--- src/rtl/fpu_hazard_pkg.sv ---
// fpu_hazard_pkg: shared types and constants for the FPU hazard scheduler.
// Contents: scheduler state encoding, default multi-cycle latency, register address width.
// No ports. Imported by hazard_load_use_det and fpu_hazard_sched.
package fpu_hazard_pkg;

  typedef enum logic [1:0] {
    IDLE   = 2'd0,
    MC_RUN = 2'd1,
    MC_WB  = 2'd2
  } state_e;

  localparam int MC_LAT_DEF = 8;
  localparam int REG_ADDR_W = 5;

endpackage

--- src/rtl/fpu_hazard_sched_load_use_det.sv ---
// hazard_load_use_det: combinational load-use hazard match on the integer and float files.
// Latency: zero (pure combinational). No backpressure; the result is consumed by the scheduler.
// Ports: decode source operands with file flags, EX destination with load/write flags -> hit.
module hazard_load_use_det
  import fpu_hazard_pkg::*;
(
  input  logic                  id_valid,
  input  logic [REG_ADDR_W-1:0] id_rs1,
  input  logic [REG_ADDR_W-1:0] id_rs2,
  input  logic                  id_rs1_f,
  input  logic                  id_rs2_f,
  input  logic                  id_uses_rs2,
  input  logic [REG_ADDR_W-1:0] ex_rd,
  input  logic                  ex_mem_read,
  input  logic                  ex_reg_write,
  input  logic                  ex_reg_write_f,
  output logic                  hit
);

  logic rs1_eq;
  logic rs2_eq;
  logic int_match;
  logic flt_match;

  assign rs1_eq = (id_rs1 == ex_rd);
  assign rs2_eq = (id_rs2 == ex_rd);

  // x0 is hardwired zero, so a load targeting it never creates a dependency.
  assign int_match = ex_reg_write && (ex_rd != '0) &&
                     ((!id_rs1_f && rs1_eq) || (id_uses_rs2 && !id_rs2_f && rs2_eq));

  // f0 is an ordinary register: no zero exemption on the float side.
  assign flt_match = ex_reg_write_f &&
                     ((id_rs1_f && rs1_eq) || (id_uses_rs2 && id_rs2_f && rs2_eq));

  assign hit = id_valid && ex_mem_read && (int_match || flt_match);

endmodule

--- src/rtl/fpu_hazard_sched.sv ---
// fpu_hazard_sched: load-use stall/bubble generation and multi-cycle FPU op sequencing.
// Latency: stall/bubble/start are combinational from the current cycle's inputs; busy/wb follow the state register.
// Backpressure: load-use stalls IF/ID for one cycle; a multi-cycle op freezes IF/ID/EX until its writeback cycle.
// Ports: clk, rst (sync, active high); decode/EX hazard inputs, branch_taken, fpu_done;
//        stall_fetch, stall_decode, stall_ex, bubble_ex, mc_start, mc_busy, mc_wb_valid.
// Build option: FPU_DONE_HANDSHAKE_EN -- when defined, MC_RUN ends on fpu_done instead of the MC_LAT countdown.
module fpu_hazard_sched
  import fpu_hazard_pkg::*;
#(
  parameter int MC_LAT = MC_LAT_DEF,
  parameter int CNT_W  = 4
) (
  input  logic                  clk,
  input  logic                  rst,
  input  logic                  id_valid,
  input  logic [REG_ADDR_W-1:0] id_rs1,
  input  logic [REG_ADDR_W-1:0] id_rs2,
  input  logic                  id_rs1_f,
  input  logic                  id_rs2_f,
  input  logic                  id_uses_rs2,
  input  logic [REG_ADDR_W-1:0] ex_rd,
  input  logic                  ex_mem_read,
  input  logic                  ex_reg_write,
  input  logic                  ex_reg_write_f,
  input  logic                  ex_mc_op,
  input  logic                  branch_taken,
  input  logic                  fpu_done,
  output logic                  stall_fetch,
  output logic                  stall_decode,
  output logic                  stall_ex,
  output logic                  bubble_ex,
  output logic                  mc_start,
  output logic                  mc_busy,
  output logic                  mc_wb_valid
);

  state_e           state_q, state_d;
  logic [CNT_W-1:0] cnt_q, cnt_d;
  logic             lu_hit;

`ifndef FPU_DONE_HANDSHAKE_EN
  logic unused_fpu_done;
  assign unused_fpu_done = fpu_done;
`endif

  hazard_load_use_det u_lu_det (
    .id_valid       (id_valid),
    .id_rs1         (id_rs1),
    .id_rs2         (id_rs2),
    .id_rs1_f       (id_rs1_f),
    .id_rs2_f       (id_rs2_f),
    .id_uses_rs2    (id_uses_rs2),
    .ex_rd          (ex_rd),
    .ex_mem_read    (ex_mem_read),
    .ex_reg_write   (ex_reg_write),
    .ex_reg_write_f (ex_reg_write_f),
    .hit            (lu_hit)
  );

  always_comb begin
    state_d      = state_q;
    cnt_d        = cnt_q;
    stall_fetch  = 1'b0;
    stall_decode = 1'b0;
    stall_ex     = 1'b0;
    bubble_ex    = 1'b0;
    mc_start     = 1'b0;
    mc_busy      = 1'b0;
    mc_wb_valid  = 1'b0;

    case (state_q)
      IDLE: begin
        if (branch_taken) begin
          // The instruction in ID is wrong-path: squash rather than stall it.
          bubble_ex = 1'b1;
        end else begin
          stall_fetch  = lu_hit;
          stall_decode = lu_hit;
          bubble_ex    = lu_hit;
          if (ex_mc_op) begin
            mc_start = 1'b1;
            cnt_d    = CNT_W'(MC_LAT - 1);
            state_d  = MC_RUN;
          end
        end
      end

      MC_RUN: begin
        // Load-use is masked here; the whole front end is frozen anyway.
        mc_busy      = 1'b1;
        stall_fetch  = 1'b1;
        stall_decode = 1'b1;
        stall_ex     = 1'b1;
`ifdef FPU_DONE_HANDSHAKE_EN
        if (cnt_q != '0) cnt_d = cnt_q - 1'b1;
        if (fpu_done) state_d = MC_WB;
`else
        if (cnt_q == '0) state_d = MC_WB;
        else             cnt_d   = cnt_q - 1'b1;
`endif
      end

      MC_WB: begin
        // Stalls drop so the op moves to MEM on this edge. Load-use is
        // evaluated against the held op, which is never a load.
        mc_busy      = 1'b1;
        mc_wb_valid  = 1'b1;
        stall_fetch  = lu_hit;
        stall_decode = lu_hit;
        bubble_ex    = lu_hit;
        state_d      = IDLE;
      end

      default: state_d = IDLE;
    endcase

    // Outputs are quiet during reset even though several are combinational.
    if (rst) begin
      stall_fetch  = 1'b0;
      stall_decode = 1'b0;
      stall_ex     = 1'b0;
      bubble_ex    = 1'b0;
      mc_start     = 1'b0;
      mc_busy      = 1'b0;
      mc_wb_valid  = 1'b0;
    end
  end

  always_ff @(posedge clk) begin
    if (rst) begin
      state_q <= IDLE;
      cnt_q   <= '0;
    end else begin
      state_q <= state_d;
      cnt_q   <= cnt_d;
    end
  end

endmodule
--- config.mk ---
export PLATFORM = ihp-sg13g2
export DESIGN_NAME = fpu_hazard_sched
export DESIGN_NICKNAME = d
export VERILOG_FILES = /design/src/rtl/fpu_hazard_pkg.sv /design/src/rtl/fpu_hazard_sched_load_use_det.sv /design/src/rtl/fpu_hazard_sched.sv
export SDC_FILE = /design/constraint.sdc
export NUM_CORES = 1
export LEC_CHECK = 0
export BUFFER_PORTS_ARGS = -buffer_cell sg13g2_buf_2
export CAP_MARGIN = 20
export CELL_PAD_IN_SITES_DETAIL_PLACEMENT = 0
export CELL_PAD_IN_SITES_GLOBAL_PLACEMENT = 1
export CORE_AREA = 18 18 81 84
export CTS_BUF_LIST = sg13g2_buf_2 sg13g2_buf_4 sg13g2_buf_8
export DETAILED_ROUTE_END_ITERATION = 16
export DIE_AREA = 0 0 99 102
export PLACE_DENSITY = 0.63
export SLEW_MARGIN = 10
export SYNTH_ARGS = -nofsm -noshare
export SYNTH_HDL_FRONTEND = slang
export SYNTH_SLANG_ARGS = --single-unit
--- constraint.sdc ---
create_clock -name clk -period 1.2 [get_ports clk]
set_input_delay 0.18 -clock clk [delete_from_list [all_inputs] [get_ports clk]]
set_output_delay 0.18 -clock clk [all_outputs]
set_load 0.01 [all_outputs]
==> impl_metrics.json, run 1 <==
{
  "top_library_cells_by_usage_in_the_layout_fill_and_taps_aside": "32 x buf_2, 6 x xor2_1, 6 x a21oi_1, 6 x dfrbpq_1, 6 x tiehi",
  "placedInstanceArea_um2": 1230,
  "final_design_area_no_fill_um2": 1370,
  "design.die.area_um2": 10100,
  "synth.ff_latch_count": 6,
  "setup_viol": 0,
  "synthesis.yosys.warnings": 1,
  "cts_tree": "done",
  "row_count": 17,
  "fmax_achieved_mhz": 859,
  "grt_pass1_vias": 575,
  "rsz_0062_raised_after_global_routing": "true",
  "cp.arrival_ns": 0.98,
  "cts_hold_buffers": 0,
  "setup.worst_path.class": "primary input to output pin",
  "timing.max_cap.violations": 0,
  "drc_errors": 0,
  "finalWeightedCongestion": 0.555,
  "timing_max_transition_violations_final": 0,
  "route.antenna.remaining_nets": 0,
  "run_status": "finished clean",
  "multiInputGateArea_um2": 601,
  "crit_path_end_kind": "output pin",
  "htreeDepth": 1,
  "num-nets-final": 136,
  "worstPathMaxFanout": 3,
  "diodes": 0,
  "design.portCount": 34,
  "final_layout_size_suffix_gt1_frac": 0.355,
  "post_synthesis_cell_area_um2": 905,
  "min_path_type": "primary input to flip-flop",
  "fraction_of_the_cycle_the_final_worst_path_needs": 0.971,
  "initial_core_util": 0.226,
  "layout.cells.most_common": "buf_2",
  "power.leakage_nw": 171,
  "route.final.wire_length_mm": 2.38,
  "tritoncts.num_buffers": 3,
  "global_route.usage.total": 0.0326,
  "clock_sink_count": 6,
  "r2r_cells": 5,
  "grt_pass1_wl_mm": 3.61,
  "grt_antenna_before_repair": 0,
  "grt_remaining_overflow": 0,
  "worstSkewPairLatency_ns": 0.15,
  "post_synth_num_cell_types": 23,
  "finalWorstPathRequiredPeriod_ns": 1.16,
  "design_power_total_mw": 0.529,
  "detail_route.first_pass.iterations": 4,
  "fillers": 285,
  "place_hpwl_mm": 1.99,
  "layout-area-overhead-vs-synth_pct": 51.1,
  "grt_max_degree": 9,
  "tap_cells": 0,
  "max-vdd-ir-drop_mv": 1.16,
  "worstHoldPathCells": 2,
  "final_core_util": 0.341,
  "syn_inst": 66,
  "clock_skew_ns": 0.000896,
  "io_buffers": 32,
  "layout.area.seq_um2": 294,
  "clk_root_buffer_cell": "buf_2",
  "numPlacedInstances": 103,
  "cp_data_required_time_ns": 1.02,
  "max-clock-path-buffers": 2,
  "stdcell_count": 107,
  "setup.worst_path.start_class": "primary input",
  "worst_setup_hold_path_clk_slew_ns": 0.04,
  "detail_route.wl_per_cell_um": 22.2,
  "dieHeight_um": 102,
  "drt_iter0_markers": 24,
  "detail_route.vias_per_cell": 5.21,
  "powerDensity_nw_per_um2": 387,
  "timing.max_slew.rel_slack": 0.917,
  "timing_hold_violations_final": 0,
  "postSynthAreaPerCell_um2": 13.7,
  "drv_fanout": 0,
  "synth.yosys.seq_area_share": 0.325,
  "core_area_um2": 4010,
  "worstMarginPinSlew_ns": 0.208,
  "chipWidth_um": 99,
  "route.vias.total": 558
}
## cell usage after synthesis
cell,number,area share
tiehi,1,0.0080
mux2_1,1,0.020
nor2b_2,1,0.014
nand4_1,2,0.024
nor4_1,2,0.024
xor2_1,6,0.096
nand3_1,1,0.010
a22oi_1,1,0.012
or2_1,3,0.030
and2_1,2,0.020
nand2_1,3,0.024
a21oi_1,6,0.060
nor2_1,5,0.040
dfrbpq_1,6,0.32
nand2b_1,3,0.030
or4_1,1,0.016
nor3_1,4,0.040
buf_1,1,0.0080
xnor2_1,4,0.064
nor2b_1,3,0.030
inv_1,2,0.012
and3_1,3,0.042
o21ai_1,5,0.050
## worst max-delay path, cell delays in order
cell	delay [ns]
buf_16	0.06
or4_1	0.21
o21ai_1	0.13
o21ai_1	0.09
a22oi_1	0.13
o21ai_1	0.10
buf_2	0.10
## through the flow
step	worst slack, ns	hold WS [ns]	setup TNS [ns]
3_5_place_dp	-0.0170	0.269	-0.0338
3_3_place_gp	0.00321	0.266	0
5_1_grt	-0.0667	0.229	-0.192
6_report	0.0354	0.226	0
2_1_floorplan	0.107	0.236	0
4_1_cts	0.00463	0.215	0
## flip-flops by register name, summed over array words and instances (netlist names)
signal	count
cnt_q	4
state_q	2
## power by group
part	switching [mW]	internal, mW
registers	0.0104	0.289
logic	0.0558	0.0773
clock network	0.0474	0.0491
## cell families after synthesis
group                  Yosys count  synth area share
other                            1           0.00802
flip-flops                       6             0.325
AND/OR/NAND/NOR                 33             0.345
multiplexers                     1            0.0200
AO/OA/AOI/OAI                   12             0.122
XOR/XNOR                        10             0.160
buffers and inverters            3            0.0200
## final timing paths
kind                               start     endpoint  slack, ns
worst min-delay path                 rst     cnt_q[0]       0.23
worst max-delay path            ex_rd[4]  stall_fetch       0.04
worst min register to register  cnt_q[3]     cnt_q[3]       0.28
worst max register to register  cnt_q[0]     cnt_q[2]       0.23
## per-layer routing
layer	global-route usage	wire length, um
Metal2	0.0950	1550
Metal3	0.0412	822
Metal4	0	5
Metal5	0	0
## final cells by class
class                   count  area share
repair buffers             34       0.286
flip-flops and latches      6       0.215
inverters                   2     0.00796
tie cells                   6      0.0318
clock buffers               3      0.0199
multi-input cells          56       0.439
## repair_timing
action	in CTS	in global routing
setup buffers	0	1
endpoints found under the hold margin	0	0
pin swaps	4	2
setup endpoints to repair	2	4
gates resized for setup	1	6
(Power assumes the default switching activity.)
==> run 2: changes to the inputs <==
--- a/config.mk
+++ b/config.mk
@@ -5,16 +5,16 @@
 export SDC_FILE = /design/constraint.sdc
 export NUM_CORES = 1
 export LEC_CHECK = 0
+export ABC_AREA = 1
 export BUFFER_PORTS_ARGS = -buffer_cell sg13g2_buf_2
 export CAP_MARGIN = 20
 export CELL_PAD_IN_SITES_DETAIL_PLACEMENT = 0
 export CELL_PAD_IN_SITES_GLOBAL_PLACEMENT = 1
 export CORE_AREA = 18 18 81 84
-export CTS_BUF_LIST = sg13g2_buf_2 sg13g2_buf_4 sg13g2_buf_8
+export CTS_BUF_LIST = sg13g2_buf_2
 export DETAILED_ROUTE_END_ITERATION = 16
 export DIE_AREA = 0 0 99 102
-export PLACE_DENSITY = 0.63
-export SLEW_MARGIN = 10
+export PLACE_DENSITY = 0.69
 export SYNTH_ARGS = -nofsm -noshare
 export SYNTH_HDL_FRONTEND = slang
 export SYNTH_SLANG_ARGS = --single-unit
==> impl_metrics.json, run 2 <==
{
  "synth.yosys.seq_area_share": 0.280,
  "main_combinational_cell_family_by_area_after_synthesis": "simple AND/OR/NAND/NOR gates",
  "postLayoutSetupSlackWorst_ns": 0.0571,
  "chipWidth_um": 99,
  "switching_share": 0.223,
  "timing.max_slew.rel_slack": 0.934,
  "most_used_dff_post_synth": "dfrbpq_1",
  "initial_core_util": 0.262,
  "min_path_type": "flip-flop to flip-flop",
  "cts_hold_buffers": 0,
  "yosys-top-cells-area": "dfrbpq_1 28%, nand2_1 8.3%, nand2_2 8.3%",
  "route.final.wire_length_mm": 2.40,
  "num-nets-final": 157,
  "synthesis.yosys.warnings": 1,
  "drc_errors": 0,
  "core_area_um2": 4010,
  "worstMarginPinSlew_ns": 0.166,
  "design.die.area_um2": 10100,
  "grt_max_degree": 7,
  "synthXorXnorAreaFrac": 0.0829,
  "setup_viol": 0,
  "synth_simple_gate_area_frac": 0.420,
  "worstSkewPairLatency_ns": 0.14,
  "cp_data_required_time_ns": 1.02,
  "clk_root_buffer_cell": "buf_2",
  "power_switching_mw": 0.118,
  "hold_path_startpoint": "cnt_q[3]",
  "cts_tree": "done",
  "post-synth-top-area-fraction": 0.280,
  "yosys.area.top_type": "dfrbpq_1",
  "post_synth_mux_area_share": 0,
  "compound_gate_portion_of_the_synthesized_area": 0.0984,
  "htreeDepth": 1,
  "setup.worst_path.class": "primary input to output pin",
  "timing_hold_violations_final": 0,
  "rsz_0062_raised_after_global_routing": "true",
  "synth_top_cells_by_count": "12 x nand2_1, 11 x inv_1, 8 x nand2_2",
  "final_design_area_no_fill_um2": 1490,
  "grt_pass1_wl_mm": 3.67,
  "grt_antenna_before_repair": 0,
  "diodes": 0,
  "critPathSlowestCell": "nand3_1",
  "global_route.usage.total": 0.0332,
  "r2r_cells": 7,
  "finalWorstPathRequiredPeriod_ns": 1.14,
  "largest_reg_flops": 4,
  "layout-area-overhead-vs-synth_pct": 41.6,
  "route.vias.total": 608,
  "max_stage_delay_ns": 0.10,
  "dieHeight_um": 102,
  "synth.ff_latch_count": 6,
  "drt_iter0_markers": 15,
  "worst_setup_hold_path_clk_slew_ns": 0.03,
  "crit_cells": 11,
  "r2r_setup_slack_ns": 0.29,
  "crit_path_end_kind": "output pin",
  "clock_group_share_of_total_power": 0.174,
  "placedInstanceArea_um2": 1360,
  "post_synthesis_cell_area_um2": 1050,
  "route.antenna.remaining_nets": 0,
  "fmax_achieved_mhz": 875,
  "max-clock-path-buffers": 2,
  "power.combinational.fraction": 0.271,
  "power.leakage_nw": 164,
  "tritoncts.num_buffers": 3,
  "crit_chain": "buf_16 > nand2b_1 > nand3_1 > nor2_2 > nand3_1 > nand2_1 > nand2_2 > nand2_2 > nand3_1 > nand2_2 > buf_2",
  "clock_sink_count": 6,
  "drv_fanout": 0,
  "max_flop_register": "cnt_q",
  "worstSetupEndpoint": "stall_fetch",
  "place_hpwl_mm": 2.08,
  "worst_path_dominant_cell_family": "simple AND/OR/NAND/NOR gates",
  "number_of_buffers_and_inverters_on_the_critical_path": 2,
  "final_layout_size_suffix_gt1_frac": 0.438,
  "grt_pass1_vias": 630,
  "largestRegisters": "cnt_q: 4 flops, state_q: 2 flops",
  "yosysMostFrequentCell": "nand2_1",
  "setup.worst_path.start_class": "primary input",
  "design.portCount": 34,
  "row_count": 17,
  "top_library_cells_by_usage_in_the_layout_fill_and_taps_aside": "31 x buf_2, 11 x inv_1, 10 x nand2_2, 10 x nand2_1, 7 x nand3_1",
  "design_power_total_mw": 0.530,
  "syn_inst": 88,
  "io_buffers": 32,
  "internal-power_mw": 0.411,
  "tap_cells": 0,
  "worstPathMaxFanout": 4,
  "cp.arrival_ns": 0.96,
  "postSynthAreaPerCell_um2": 11.9,
  "timing.max_cap.violations": 0,
  "post_synth_num_cell_types": 25,
  "r2r-end": "cnt_q[1]",
  "seq_power_share": 0.555,
  "pre_cts_ws_ns": 0.0799,
  "worstSetupStartpoint": "ex_rd[4]",
  "detail_route.first_pass.iterations": 2,
  "layout.cells.most_common": "buf_2",
  "powerDensity_nw_per_um2": 356,
  "grt_remaining_overflow": 0,
  "finalWeightedCongestion": 0.445,
  "fraction_of_the_cycle_the_final_worst_path_needs": 0.952,
  "detail_route.vias_per_cell": 4.75,
  "timing_max_transition_violations_final": 0,
  "clock_skew_ns": 0.00344,
  "max-vdd-ir-drop_mv": 3.95,
  "detail_route.wl_per_cell_um": 18.8,
  "critical_path.reg2reg.startpoint": "state_q[0]",
  "run_status": "finished clean"
}
==> run 2: cell types whose count changed after synthesis, sizes merged, moves of 4 or more <==
cell,change
nor2,+5
nor2b,-4
nand3,+6
nand2,+17
xor2,-4
inv,+13
==> run 2: worst min-delay path by stage <==
stage | slack (ns) | cells after the start | endpoint
2_1_floorplan | 0.26 | 2 | cnt_q[3]
3_3_place_gp | 0.27 | 2 | cnt_q[3]
3_5_place_dp | 0.28 | 2 | cnt_q[3]
4_1_cts | 0.29 | 2 | cnt_q[3]
5_1_grt | 0.33 | 2 | cnt_q[3]
6_report | 0.29 | 2 | cnt_q[3]
==> run 2: cells by family after synthesis <==
logic type	after synthesis
and+or+nand+nor	48
AOI/OAI and AO/OA	10
xor gates and xnor gates	6
other	1
buffers and inverters	17
DFF	6
==> run 2: what timing repair did <==
action	CTS	global route
setup buffers	0	1
setup endpoints to repair	0	3
resized for setup	0	8
==> run 2: metal layers <==
metal / GRT usage / routed length, um
Metal5: 0 / 0
Metal2: 0.0823 / 1450
Metal3: 0.0531 / 949
Metal4: 0 / 5
==> run 2: power by group through the flow <==
stage | clock [mW] | combinational [mW] | sequential [mW]
finish | 0.0922 | 0.143 | 0.294
global route | 0.102 | 0.160 | 0.295
detailed placement | 0 | 0.129 | 0.297
global placement | 0 | 0.127 | 0.297
CTS | 0.0955 | 0.129 | 0.294
floorplan | 0 | 0.0776 | 0.296
==> run 2: area by class of cell <==
| class | count | area [um2] |
|---|---|---|
| fill | 283 | 2520 |
| tie | 6 | 43.5 |
| sequential | 6 | 294 |
| timing repair buffer | 34 | 385 |
| inverter | 15 | 96.2 |
| clock buffer | 3 | 27.2 |
| multi-input combinational | 64 | 642 |
==> run 2: worst register-to-register path, stage delays in order, from the launching register on <==
cell	delay [ns]
dfrbpq_1	0.21
nor2_2	0.08
nand3b_1	0.13
nand2_2	0.07
inv_2	0.05
a21o_1	0.12
and2_1	0.08
nor3_2	0.05
==> run 2: per-stage QoR <==
stage               setup TNS, ns  hold slack (ns)  instances   util
floorplan                       0            0.259         93      -
global placement                0            0.272        124  0.340
detailed placement              0            0.279        124  0.340
CTS                             0            0.290        127  0.347
global route              -0.0944            0.326        128  0.371
finish                          0            0.290        128  0.371
